**src/rtl/pipe_cla_addsub.sv**
```systemverilog
// Pipelined carry-lookahead adder/subtractor: one BLOCK-wide lookahead group per stage,
// with the operands and partial sums skewed forward beside each beat under a single valid/ready stall.
module pipe_cla_addsub #(
    parameter int unsigned WIDTH = 8,
    parameter int unsigned BLOCK = 4
) (
    input  logic             clk,
    input  logic             rst_n,
    input  logic             in_valid,
    output logic             in_ready,
    input  logic [WIDTH-1:0] a,
    input  logic [WIDTH-1:0] b,
    input  logic             cin,
    input  logic             sub,
    output logic             out_valid,
    input  logic             out_ready,
    output logic [WIDTH-1:0] sum,
    output logic             cout,
    output logic             ovf
);

    localparam int unsigned STAGES = WIDTH / BLOCK;

    // Per-stage beat: the operand b is stored already conditioned for subtraction,
    // and carry holds the carry out of the most recently resolved group.
    typedef struct packed {
        logic             valid;
        logic             carry;
        logic [WIDTH-1:0] op_a;
        logic [WIDTH-1:0] op_b;
        logic [WIDTH-1:0] res;
    } beat_t;

    beat_t stage_q [STAGES];
    beat_t stage_d [STAGES];
    logic  ovf_q;
    logic  ovf_d;
    logic  adv;

    // Flat sum-of-products lookahead: every group carry comes straight from p/g and c0.
    function automatic logic [BLOCK:0] cla_carries(input logic [BLOCK-1:0] p,
                                                   input logic [BLOCK-1:0] g,
                                                   input logic             c0);
        logic [BLOCK:0] c;
        logic           pp;
        c    = '0;
        c[0] = c0;
        for (int i = 0; i < int'(BLOCK); i++) begin
            pp = 1'b1;
            for (int j = i; j >= 0; j--) begin
                c[i+1] = c[i+1] | (g[j] & pp);
                pp     = pp & p[j];
            end
            c[i+1] = c[i+1] | (pp & c0);
        end
        return c;
    endfunction

    assign adv      = !stage_q[STAGES-1].valid || out_ready;
    assign in_ready = adv;

    // Stage k resolves its group from the beat held by stage k-1 (stage 0: the input beat).
    always_comb begin
        beat_t          src;
        logic [BLOCK:0] cc;
        logic [BLOCK-1:0] pb;
        logic [BLOCK-1:0] gb;

        stage_d   = stage_q;
        ovf_d     = 1'b0;
        cc        = '0;
        pb        = '0;
        gb        = '0;
        src       = '0;
        src.valid = in_valid;
        src.carry = cin ^ sub;
        src.op_a  = a;
        src.op_b  = sub ? ~b : b;

        for (int k = 0; k < int'(STAGES); k++) begin
            pb = src.op_a[k*int'(BLOCK) +: BLOCK] ^ src.op_b[k*int'(BLOCK) +: BLOCK];
            gb = src.op_a[k*int'(BLOCK) +: BLOCK] & src.op_b[k*int'(BLOCK) +: BLOCK];
            cc = cla_carries(pb, gb, src.carry);

            stage_d[k]                           = src;
            stage_d[k].res[k*int'(BLOCK) +: BLOCK] = pb ^ cc[BLOCK-1:0];
            stage_d[k].carry                     = cc[BLOCK];

            if (k == int'(STAGES) - 1) begin
                ovf_d = cc[BLOCK] ^ cc[BLOCK-1];
            end

            src = stage_q[k];
        end
    end

    // Whole pipeline, bubbles included, moves only when the output slot can take a beat.
    always_ff @(posedge clk or negedge rst_n) begin
        if (!rst_n) begin
            for (int k = 0; k < int'(STAGES); k++) begin
                stage_q[k] <= '0;
            end
            ovf_q <= 1'b0;
        end else if (adv) begin
            stage_q <= stage_d;
            ovf_q   <= ovf_d;
        end
    end

    assign out_valid = stage_q[STAGES-1].valid;
    assign sum       = stage_q[STAGES-1].res;
    assign cout      = stage_q[STAGES-1].carry;
    assign ovf       = ovf_q;

endmodule

```
**config.mk**
```make
export PLATFORM = asap7
export DESIGN_NAME = pipe_cla_addsub
export DESIGN_NICKNAME = d
export VERILOG_FILES = /design/src/rtl/pipe_cla_addsub.sv
export SDC_FILE = /design/constraint.sdc
export NUM_CORES = 1
export LEC_CHECK = 0
export BUFFER_PORTS_ARGS = -buffer_cell BUFx2_ASAP7_75t_R
export CAP_MARGIN = 20
export CORE_UTILIZATION = 55
export CORNER = TC
export CTS_CLUSTER_DIAMETER = 5
export CTS_CLUSTER_SIZE = 20
export DETAILED_ROUTE_END_ITERATION = 10
export PLACE_DENSITY = 0.87
export SYNTH_ARGS = -nofsm -noshare
export SYNTH_HDL_FRONTEND = slang
export SYNTH_SLANG_ARGS = --single-unit
```
**constraint.sdc**
```tcl
# times in ps, capacitances in fF
create_clock -name clk -period 420 [get_ports clk]
set_input_delay 84 -clock clk [delete_from_list [all_inputs] [get_ports clk]]
set_output_delay 84 -clock clk [all_outputs]
set_load 2 [all_outputs]
```
---- Word-level counts from Yosys, hierarchy flattened ----
Index checks and enable logic that the tools add are counted.
storage, ports and cells
  register bits ........................... 33
  input port bits ......................... 22
operators by class
  mux-type cells .......................... 1
  bitwise operators ....................... 61
  reductions and logical operators ........ 2
operators with widths
  kind              number
  AND 1 bit         32
  bitwise OR 1 bit  20
  XOR 4 bit         4
  AND 4 bit         2
  2-to-1 mux 8 bit  1
  NOT 8 bit         1
  XOR 1 bit         2
  zero test 1 bit   1
  logical OR 1 bit  1

---- Logic depth before layout (Yosys ltp) ----
Gate-level depths: netlist of run 1.
  depth in word-level cells ............... 8
  depth in mapped cells ................... 8
  gate-level depth less buffers ........... 7

---- Least setup slack after synthesis of run 1 ----
Ideal clock, no wire load.
  path type ............................... input -> register
  start ................................... in sub
  end ..................................... reg stage_q (netlist bit stage_d[2])
  arrival time ............................ 298.9 ps
  path slack .............................. 102.0 ps
  cell stages on the path ................. 8
  buffers on the path ..................... 1
  path through ............................ BUFx6f > XOR2x2 > FAx1 > INVx1 > FAx1 > XOR2x2 > XNOR2x2 > AO21x1
between the ends
  cells in the longest elaborated chain, start to end .. 6
  elaborated cells between the ends (all ways) .. 10
  those cells by class .................... mux (1); bitwise (9)
ends and longest elaborated chain
  element                                               line    RTL
  start, declared                                       14      input logic sub,
  2-to-1 mux 8 bit                                      78      src.op_b = sub ? ~b : b;
  AND 4 bit / XOR 4 bit (equally long branches)         82, 81
  AND 1 bit, on equally long branches                   51, 52
  bitwise OR 1 bit / AND 1 bit (equally long branches)  51, 54
  bitwise OR 1 bit                                      54      c[i+1] = c[i+1] | (pp & c0);
  XOR 4 bit (*)                                         86      stage_d[k].res[k*int'(BLOCK) +: BLOCK] = pb ^ cc[BLOCK-1:0];
  end signal, assigned                                  105     stage_q <= stage_d;
  end, declared                                         34      beat_t stage_q [STAGES];
Every way passes the cells marked *; elsewhere a longest branch is shown, timed or not.
A chain may end at the register's enable or synchronous reset.

---- Worst setup path in the final report of run 1 ----
  start ................................... reg stage_q (netlist bit out_valid)
  end ..................................... out in_ready
between the ends
  cells in the longest elaborated chain, start to end .. 2
ends and longest elaborated chain
  element           line  RTL
  zero test 1 bit   59    assign adv = !stage_q[STAGES-1].valid || out_ready;
  logical OR 1 bit  59
  end, declared     10    output logic in_ready,
No other way between the ends.

==> key figures, run 1 <==
Run status
  – Status: complete, no violations

Clocking
  – CTS tree: built
  – Num CTS Buffers: 3
  – Clock H-tree levels: 1
  – Worst-skew pair later-pin latency: a little under 50 ps
  – Postcts setup bufs: 0
  – CTS Sinks: 25
  – Clock slew at reported path FFs: between 40 and 50 ps
  – Clock buffer depth: 2
  – Post_cts resized: 0
  – Hold Buf Count CTS: 0
  – CTS root buffer: BUFx2

Floorplan
  – I/O pin total: 34
  – # rows: 23
  – Core area: approximately 40 sq um
  – Die H: about 8.5 microns
  – Die area: between 70 and 80 sq um
  – Chip width: approximately 8.5 microns
  – Starting Density: 57.8%

Logic synthesis
  – Main combinational cell family by area after synthesis: compound AO/OA/AOI/OAI gates
  – Post-synthesis compound-gate area fraction: around 15%
  – Synth unique cells: 28
  – Syn Inst Count: 160
  – Largest cells by area after synthesis: DFFASRHQNx1 (41%), XOR2x2 (9.7%), AO21x1 (6.1%)
  – Post-Syn Area per Cell: approximately 0.14 sq um
  – Xor/xnor share of the synthesized area: between 10 and 15%
  – Cell accounting for the most synthesized area: DFFASRHQNx1
  – Synth Register Bits: 25
  – Adder-Cell Fraction of Synth Area: approximately 7.0%
  – Synth warn: 1
  – Simple logic cell fraction of the synthesized area: ~14%
  – Mapped cell area: 23.1 sq um
  – Seq/Total Area, Yosys: between 40 and 50%
  – Top FF cell, synth: DFFASRHQNx1
  – Ys async rst share: between 90% and 100%
  – Area share of the largest cell type after synthesis: around 41%

Final layout
  – Fin util: about 68%
  – Seq. cell area: ~9.5 sq um
  – Fill cells: between 200 and 250
  – Layout cell share with drive strength beyond 1: between 40% and 50%
  – Final #Nets: 237
  – Most frequent cells in the layout: BUFx2 (37), DFFASRHQNx1 (25), TIEHIx1 (25)
  – Multi-input logic area: 11.5 sq um
  – Area Overhead vs Synth: 18.3%
  – Diodes inserted: 0
  – Leading cell type in the layout, fill and taps excluded: BUFx2

Global route
  – GRT Total Usage: under 10%
  – GR Layer Usage M4: between 2 and 2.5%
  – M3 usage: between 10% and 20%
  – Global-route wire length before repair: ~580 microns
  – GR Overflow Total: 0
  – M2 usage: between 10% and 20%
  – Largest net degree at the start of global routing: 26
  – Busiest grt layer: M2
  – Vias in the first global route: 1376

STA
  – RSZ-0062 raised after global routing: false
  – Final hold vios: 0
  – Layout Skew: between 3 and 4 ps
  – Max Slew Vio Count: 0
  – Final Cycle Share: around 77%
  – Worst slew margin: 65.9%
  – Slew @ Worst Pin: 109 ps
  – Minimum clock period: approximately 330 ps
  – Max frequency: 3070 MHz
  – Setup TNS Final: 0 ps
  – Final setup fails: 0

Worst setup path
  – Worst reg2reg setup slack: around 150 ps
  – Critical Path Source Type: register
  – Max Fanout on Critical Path: 15
  – Critical path data required time: 336 ps
  – CP Capture Type: primary output
  – CP Data Arrival Time: roughly 240 ps
  – Path type of the worst setup path: reg -> out

Flow run
  – Max cap viols: 0

Routing
  – Vias per cell: 5.68
  – ANT nets after route: 0
  – DR WL/cell: between 1 and 1.5 microns
  – DRT Wirelength: ~340 microns
  – DRC viols: 0
  – Drt pass-1 iters: 4
  – DR iter-0 viols: 77
  – Total number of vias: between 1k and 1.5k

Pwr
  – Total leakage power: ~16 nW
  – Pwr dens: 8880 nW/um^2
  – Worst vdd ir: 0.00252 V

Placement
  – GPL Wtd Cong: roughly 0.47
  – Post-DP HPWL: around 270 microns
  – Port Buf Inserts: 33

Hold path
  – Min-delay worst type: in -> async
## where the power goes
group          switching (W)  internal, W
registers          0.0000124    0.0000903
clock network      0.0000202   0.00000976
logic              0.0000502    0.0000595
total              0.0000829     0.000160
## cells by family (layout without fill, tap and decap cells)
family | Yosys count | after routing
flip-flops | 25 | 25
AND/OR/NAND/NOR | 37 | 37
AO/OA/AOI/OAI | 33 | 33
other | 1 | 25
XOR/XNOR | 20 | 20
adder cells (fa/ha/maj) | 10 | 10
buffers and inverters | 34 | 60
## cell usage after synthesis (2+ instances only)
cell and number:
MAJx2 6, AO21x1 16, XOR2x2 14, INVx1 20, XNOR2x2 4, DFFASRHQNx1 25, AO221x1 3, BUFx3 2
OA21x2 6, AOI21x1 2, NOR2x1 12, FAx1 4, AND2x2 8, BUFx2 11, OA211x2 3, NAND2x1 12
## metal layers
| metal | wire [microns] | up-vias |
|---|---|---|
| M5 | 19 | 0 |
| M4 | 33 | 17 |
| M7 | 0 | - |
| M1 | - | 567 |
| M2 | 118 | 794 |
| M6 | 0 | 0 |
| M3 | 163 | 76 |
## registers in the layout (all words and copies together) (netlist names)
name       flops
stage_q        1
out_valid      1
cout           1
ovf            1
sum            8
stage_d       13
## per-stage QoR
step	total power (W)	hold slack (ps)	setup slack, ps	cells	area (sq um)
4_1_cts	0.000244	44.1	92.2	256	27.3
5_1_grt	0.000252	42.9	79.1	256	27.3
3_3_place_gp	0.000214	58.1	72.9	252	27.0
2_1_floorplan	0.000200	56.1	102	184	24.1
6_report	0.000242	43.6	94.6	256	27.3
3_5_place_dp	0.000216	58.7	67.0	252	27.0
## critical path, cell delays in order (launching register included)
cell         delay [ps]
DFFASRHQNx1          69
NOR2x1               15
BUFx3                32
INVx1                41
BUFx2                34
## worst paths after layout
check                       startpoint           to  cells after the start
max                          out_valid     in_ready                      4
min in group clk                  a[6]  stage_d[22]                      2
max in group asynchronous        rst_n  stage_d[14]                      1
max reg2reg                  out_valid         cout                      6
min                              rst_n       sum[1]                      1
min reg2reg                stage_d[25]    out_valid                      1
## layout make-up
class	count	share of cell area, %
well taps	46	4.91
flip-flops and latches	25	34.7
multi-input cells	100	42.3
tie cells	25	4.01
clock buffers	4	1.07
inverters	20	3.21
repair buffers	36	9.78
No activity file was read; power rests on OpenSTA's default activity.
==> run 2, diff against run 1 <==
--- a/config.mk
+++ b/config.mk
@@ -7,12 +7,12 @@
 export LEC_CHECK = 0
 export BUFFER_PORTS_ARGS = -buffer_cell BUFx2_ASAP7_75t_R
 export CAP_MARGIN = 20
-export CORE_UTILIZATION = 55
+export CORE_UTILIZATION = 50
 export CORNER = TC
 export CTS_CLUSTER_DIAMETER = 5
 export CTS_CLUSTER_SIZE = 20
 export DETAILED_ROUTE_END_ITERATION = 10
-export PLACE_DENSITY = 0.87
+export PLACE_DENSITY = 0.84
 export SYNTH_ARGS = -nofsm -noshare
 export SYNTH_HDL_FRONTEND = slang
 export SYNTH_SLANG_ARGS = --single-unit
==> constraint.sdc (replaced) <==
# times in ps, capacitances in fF
create_clock -name clk -period 270 [get_ports clk]
set_input_delay 54 -clock clk [delete_from_list [all_inputs] [get_ports clk]]
set_output_delay 54 -clock clk [all_outputs]
set_load 2 [all_outputs]
==> key figures, run 2 (synthesis gave the netlist of run 1 again) <==
Placement
  – Post-DP HPWL: roughly 280 microns
  – Pre-CTS setup slack: -9.25 ps
  – Placed cells: 263
  – GPL Wtd Cong: about 0.49
  – Port Buf Inserts: 33
  – DP Area: 27.8 sq um

Worst setup path
  – Max Fanout on Critical Path: 10
  – CP Capture Type: primary output
  – Critical Path Source Type: register
  – Worst reg2reg setup slack: roughly 22 ps
  – CP Data Arrival Time: 200 ps
  – Path type of the worst setup path: reg -> out
  – Critical path data required time: 216 ps

STA
  – Max frequency: between 3000 and 4000 MHz
  – Minimum clock period: between 200 and 300 ps
  – Slew @ Worst Pin: ~110 ps
  – Layout Skew: 4.71 ps
  – Final hold vios: 0
  – Final Cycle Share: 94.1%
  – Worst slew margin: 66.9%
  – Setup TNS Final: 0 ps
  – Final setup margin: 15.9 ps
  – Final setup fails: 0
  – Max Slew Vio Count: 0
  – RSZ-0062 raised after global routing: false

Floorplan
  – Die area: just under 80 sq um
  – Starting Density: between 50% and 60%
  – Die H: a little under 9 microns
  – # rows: 24
  – Chip width: between 8 and 9 microns
  – Core area: ~44 sq um
  – I/O pin total: 34

Routing
  – M3 WL: about 170 microns
  – DR iter-0 viols: 22
  – DR WL M4: 35 microns
  – Vias per cell: about 5.4
  – M2 wire length: 117 microns
  – Drt pass-1 iters: 2
  – Total number of vias: around 1.4k
  – DR WL/cell: 1.25 microns
  – ANT nets after route: 0
  – DRC viols: 0
  – DRT Wirelength: about 340 microns

Clocking
  – CTS root buffer: BUFx2
  – Clock buffer depth: 2
  – Clock slew at reported path FFs: 41 ps
  – CTS tree: built
  – CTS Sinks: 25
  – Clock H-tree levels: 1
  – Hold Buf Count CTS: 0
  – Worst-skew pair later-pin latency: roughly 49 ps
  – Num CTS Buffers: 3
  – Postcts setup bufs: 0
  – Post_cts resized: 1

Global route
  – GRT Total Usage: roughly 5.6%
  – GR Overflow Total: 0
  – Global-route wire length before repair: between 500 and 600 microns
  – Largest net degree at the start of global routing: 26
  – Vias in the first global route: roughly 1.4k

Flow run
  – Max cap viols: 0

Final layout
  – Most frequent cells in the layout: BUFx2 (37), DFFASRHQNx1 (25), TIEHIx1 (25)
  – Fin area: ~28 sq um
  – Area Overhead vs Synth: 22.1%
  – Largest register FFs: 13
  – Leading cell type in the layout, fill and taps excluded: BUFx2
  – Layout cell share with drive strength beyond 1: a little over two fifths
  – Final #Nets: 246
  – Final std cells w/o fill: 267
  – Diodes inserted: 0

Pwr
  – Worst vdd ir: 0.00299 V
  – Total leakage power: approximately 17 nW
  – Pwr dens: 13600 nW/um^2

Run status
  – Status: complete, no violations

Hold path
  – Min-delay worst type: in -> async
-- run 2: cell types whose count changed in the layout (fill, tap and decap cells not counted) --
| cell | previous run | this run |
|---|---|---|
| INVx1 | 20 | 19 |
| BUFx3 | 3 | 12 |
| INVx2 | 0 | 1 |
-- run 2: worst paths after layout --
check	startpoint	end	cells past startpoint
worst min register to register	stage_d[25]	out_valid	1
max in group asynchronous	rst_n	stage_d[23]	1
worst min-delay path	rst_n	sum[1]	1
min in group clk	in_valid	stage_d[25]	2
worst max register to register	stage_d[20]	ovf	5
worst max-delay path	out_valid	in_ready	3
-- run 2: layer usage --
| metal | share of wire (%) | vias up | track usage (%) |
|---|---|---|---|
| M1 | - | 582 | - |
| M2 | 35 | 773 | 11.5 |
| M3 | 50 | 61 | 11.6 |
| M4 | 10 | 19 | 2.31 |
| M5 | 4.5 | 0 | 2.13 |
| M6 | 0 | 0 | 0 |
| M7 | 0 | - | 0 |
-- run 2: final cells by class --
type,instances,area [sq um]
fillers,249,15.6
multi-input cells,100,11.5
flip-flops and latches,25,9.48
repair buffers,45,3.46
well taps,48,1.40
tie cells,25,1.09
inverters,20,0.889
clock buffers,4,0.292
-- run 2: critical path, stage by stage, from the launching register on --
cell	delay (ps)
DFFASRHQNx1	70
NOR2x1	21
INVx2	27
BUFx2	30
-- run 2: through the flow --
stage	hold slack (ps)	power [W]	util (%)
after global routing	14.3	0.000399	64.4
after CTS	13.5	0.000387	64.4
after floorplan	32.8	0.000311	-
after global placement	58.1	0.000340	63.7
after detailed placement	58.2	0.000343	63.7
final	12.2	0.000384	64.4
-- run 2: power by group --
part / total, W / switching (W) / internal [W]
logic: 0.000179 / 0.0000813 / 0.0000979
registers: 0.000158 / 0.0000177 / 0.000140
clock network: 0.0000467 / 0.0000315 / 0.0000152
==> run 3, diff against run 2 <==
==> constraint.sdc (replaced) <==
# times in ps, capacitances in fF
create_clock -name clk -period 270 [get_ports clk]
set_input_delay 54 -clock clk [delete_from_list [all_inputs] [get_ports clk]]
set_output_delay 54 -clock clk [all_outputs]
set_load 5 [all_outputs]
==> key figures, run 3 (synthesis gave the netlist of run 1 again) <==
Floorplan
  – Die area: roughly 77 sq um
  – Die H: 8.79 microns
  – Starting Density: between 50% and 60%
  – Chip width: ~8.8 microns
  – # rows: 24
  – I/O pin total: 34
  – Core area: 43.7 sq um

Clocking
  – Clock buffer depth: 2
  – Post_cts resized: 0
  – Postcts setup bufs: 0
  – Clock slew at reported path FFs: around 41 ps
  – Worst-skew pair later-pin latency: between 40 and 50 ps
  – Hold Buf Count CTS: 0
  – CTS root buffer: BUFx2
  – CTS tree: built
  – Num CTS Buffers: 3
  – Clock H-tree levels: 1
  – CTS Sinks: 25

Routing
  – M2 wire length: between 100 and 150 microns
  – DR WL/cell: 1.27 microns
  – ANT nets after route: 0
  – DR WL M4: 31 microns
  – M3 WL: 165 microns
  – Vias per cell: 5.36
  – DRT Wirelength: around 340 microns
  – Drt pass-1 iters: 3
  – DR iter-0 viols: 37
  – Total number of vias: 1421
  – DRC viols: 0

Global route
  – GRT Total Usage: about 5.7%
  – Global-route wire length before repair: 571 microns
  – Vias in the first global route: roughly 1.4k
  – GR Overflow Total: 0
  – Largest net degree at the start of global routing: 26

Worst setup path
  – Max incr delay on CP: ~69 ps
  – Critical R2R Capture: ovf
  – CP Data Arrival Time: 200 ps
  – R2R depth: 5
  – CP bufs+invs: 2
  – Worst reg2reg setup slack: 26 ps
  – Path type of the worst setup path: reg -> out
  – Max Fanout on Critical Path: 4
  – RR Startpoint: stage_d[20]
  – CP top delay family: flip-flops
  – Slowest-stage cell, CP: DFFASRHQNx1
  – Critical path data required time: ~220 ps
  – Critical Path Source Type: register
  – Cell chain of the critical path: NOR2x1 > INVx1 > BUFx2
  – CP Capture Type: primary output

STA
  – RSZ-0062 raised after global routing: false
  – Minimum clock period: 254 ps
  – Max frequency: a little under 4000 MHz
  – Final hold vios: 0
  – Final setup margin: between 15 and 20 ps
  – Final setup fails: 0
  – Worst slew margin: 66.9%
  – Layout Skew: 4.86 ps
  – Slew @ Worst Pin: approximately 110 ps
  – Final Cycle Share: between 90% and 100%
  – Setup TNS Final: 0 ps
  – Max Slew Vio Count: 0

Pwr
  – Total leakage power: 17.2 nW
  – Worst vdd ir: between 0.002 and 0.003 V
  – Pwr dens: approximately 14000 nW/um^2

Placement
  – Port Buf Inserts: 33
  – GPL Wtd Cong: 0.488
  – Post-DP HPWL: around 280 microns
  – Pre-CTS setup slack: -9.00 ps
  – DP Area: 27.7 sq um

Final layout
  – Layout cell share with drive strength beyond 1: 41.9%
  – Area Overhead vs Synth: 21.5%
  – Fill cells: between 200 and 300
  – Leading cell type in the layout, fill and taps excluded: BUFx2
  – Most frequent cells in the layout: BUFx2 (37), DFFASRHQNx1 (25), TIEHIx1 (25)
  – Final #Nets: between 200 and 250
  – Fin util: about 64%
  – Fin area: between 20 and 30 sq um
  – Diodes inserted: 0
  – Largest register FFs: 13

Hold path
  – Min-delay worst type: in -> async

Flow run
  – Max cap viols: 0

Run status
  – Status: complete, no violations
==> run 3: power breakdown <==
group	internal [W]	total [W]	switching (W)	leakage [nW]
Sequential	0.000141	0.000158	0.0000173	4.46
Clock	0.0000152	0.0000462	0.0000310	0.273
Combinational	0.0000978	0.000201	0.000104	12.5
==> run 3: worst max-delay path by stage <==
stage          startpoint    endpoint  slack, ps  cells after the start
4_1_cts         out_valid    in_ready         15                      3
2_1_floorplan         sub  stage_d[2]        -15                      8
3_5_place_dp          sub  stage_d[2]         -9                      8
5_1_grt         out_valid    in_ready          8                      3
3_3_place_gp          sub  stage_d[2]         -6                      8
6_report        out_valid    in_ready         16                      3
==> run 3: metrics by stage <==
step	hold WS [ps]	std cells	power, W
finish	11.7	265	0.000405
floorplan	32.8	184	0.000335
global placement	58.2	261	0.000363
global route	13.4	265	0.000420
CTS	13.4	265	0.000409
detailed placement	58.7	261	0.000365
==> run 3: area by class of cell <==
type / count / area [sq um] / area share (%)
tie: 25 / 1.09 / 3.90
timing repair buffer: 43 / 3.34 / 11.9
tap: 48 / 1.40 / 4.99
sequential: 25 / 9.48 / 33.8
clock buffer: 4 / 0.292 / 1.04
inverter: 20 / 0.875 / 3.12
multi-input combinational: 100 / 11.5 / 41.2
==> run 3: layer usage <==
layer  part of all wire (%)  GRT usage (%)  vias up
M2                       35           11.6      769
M1                        -              -      580
M5                      5.7           2.97        0
M4                      9.2           2.25       17
M3                       49           11.3       55
M6                        0              0        0
M7                        0              0        -
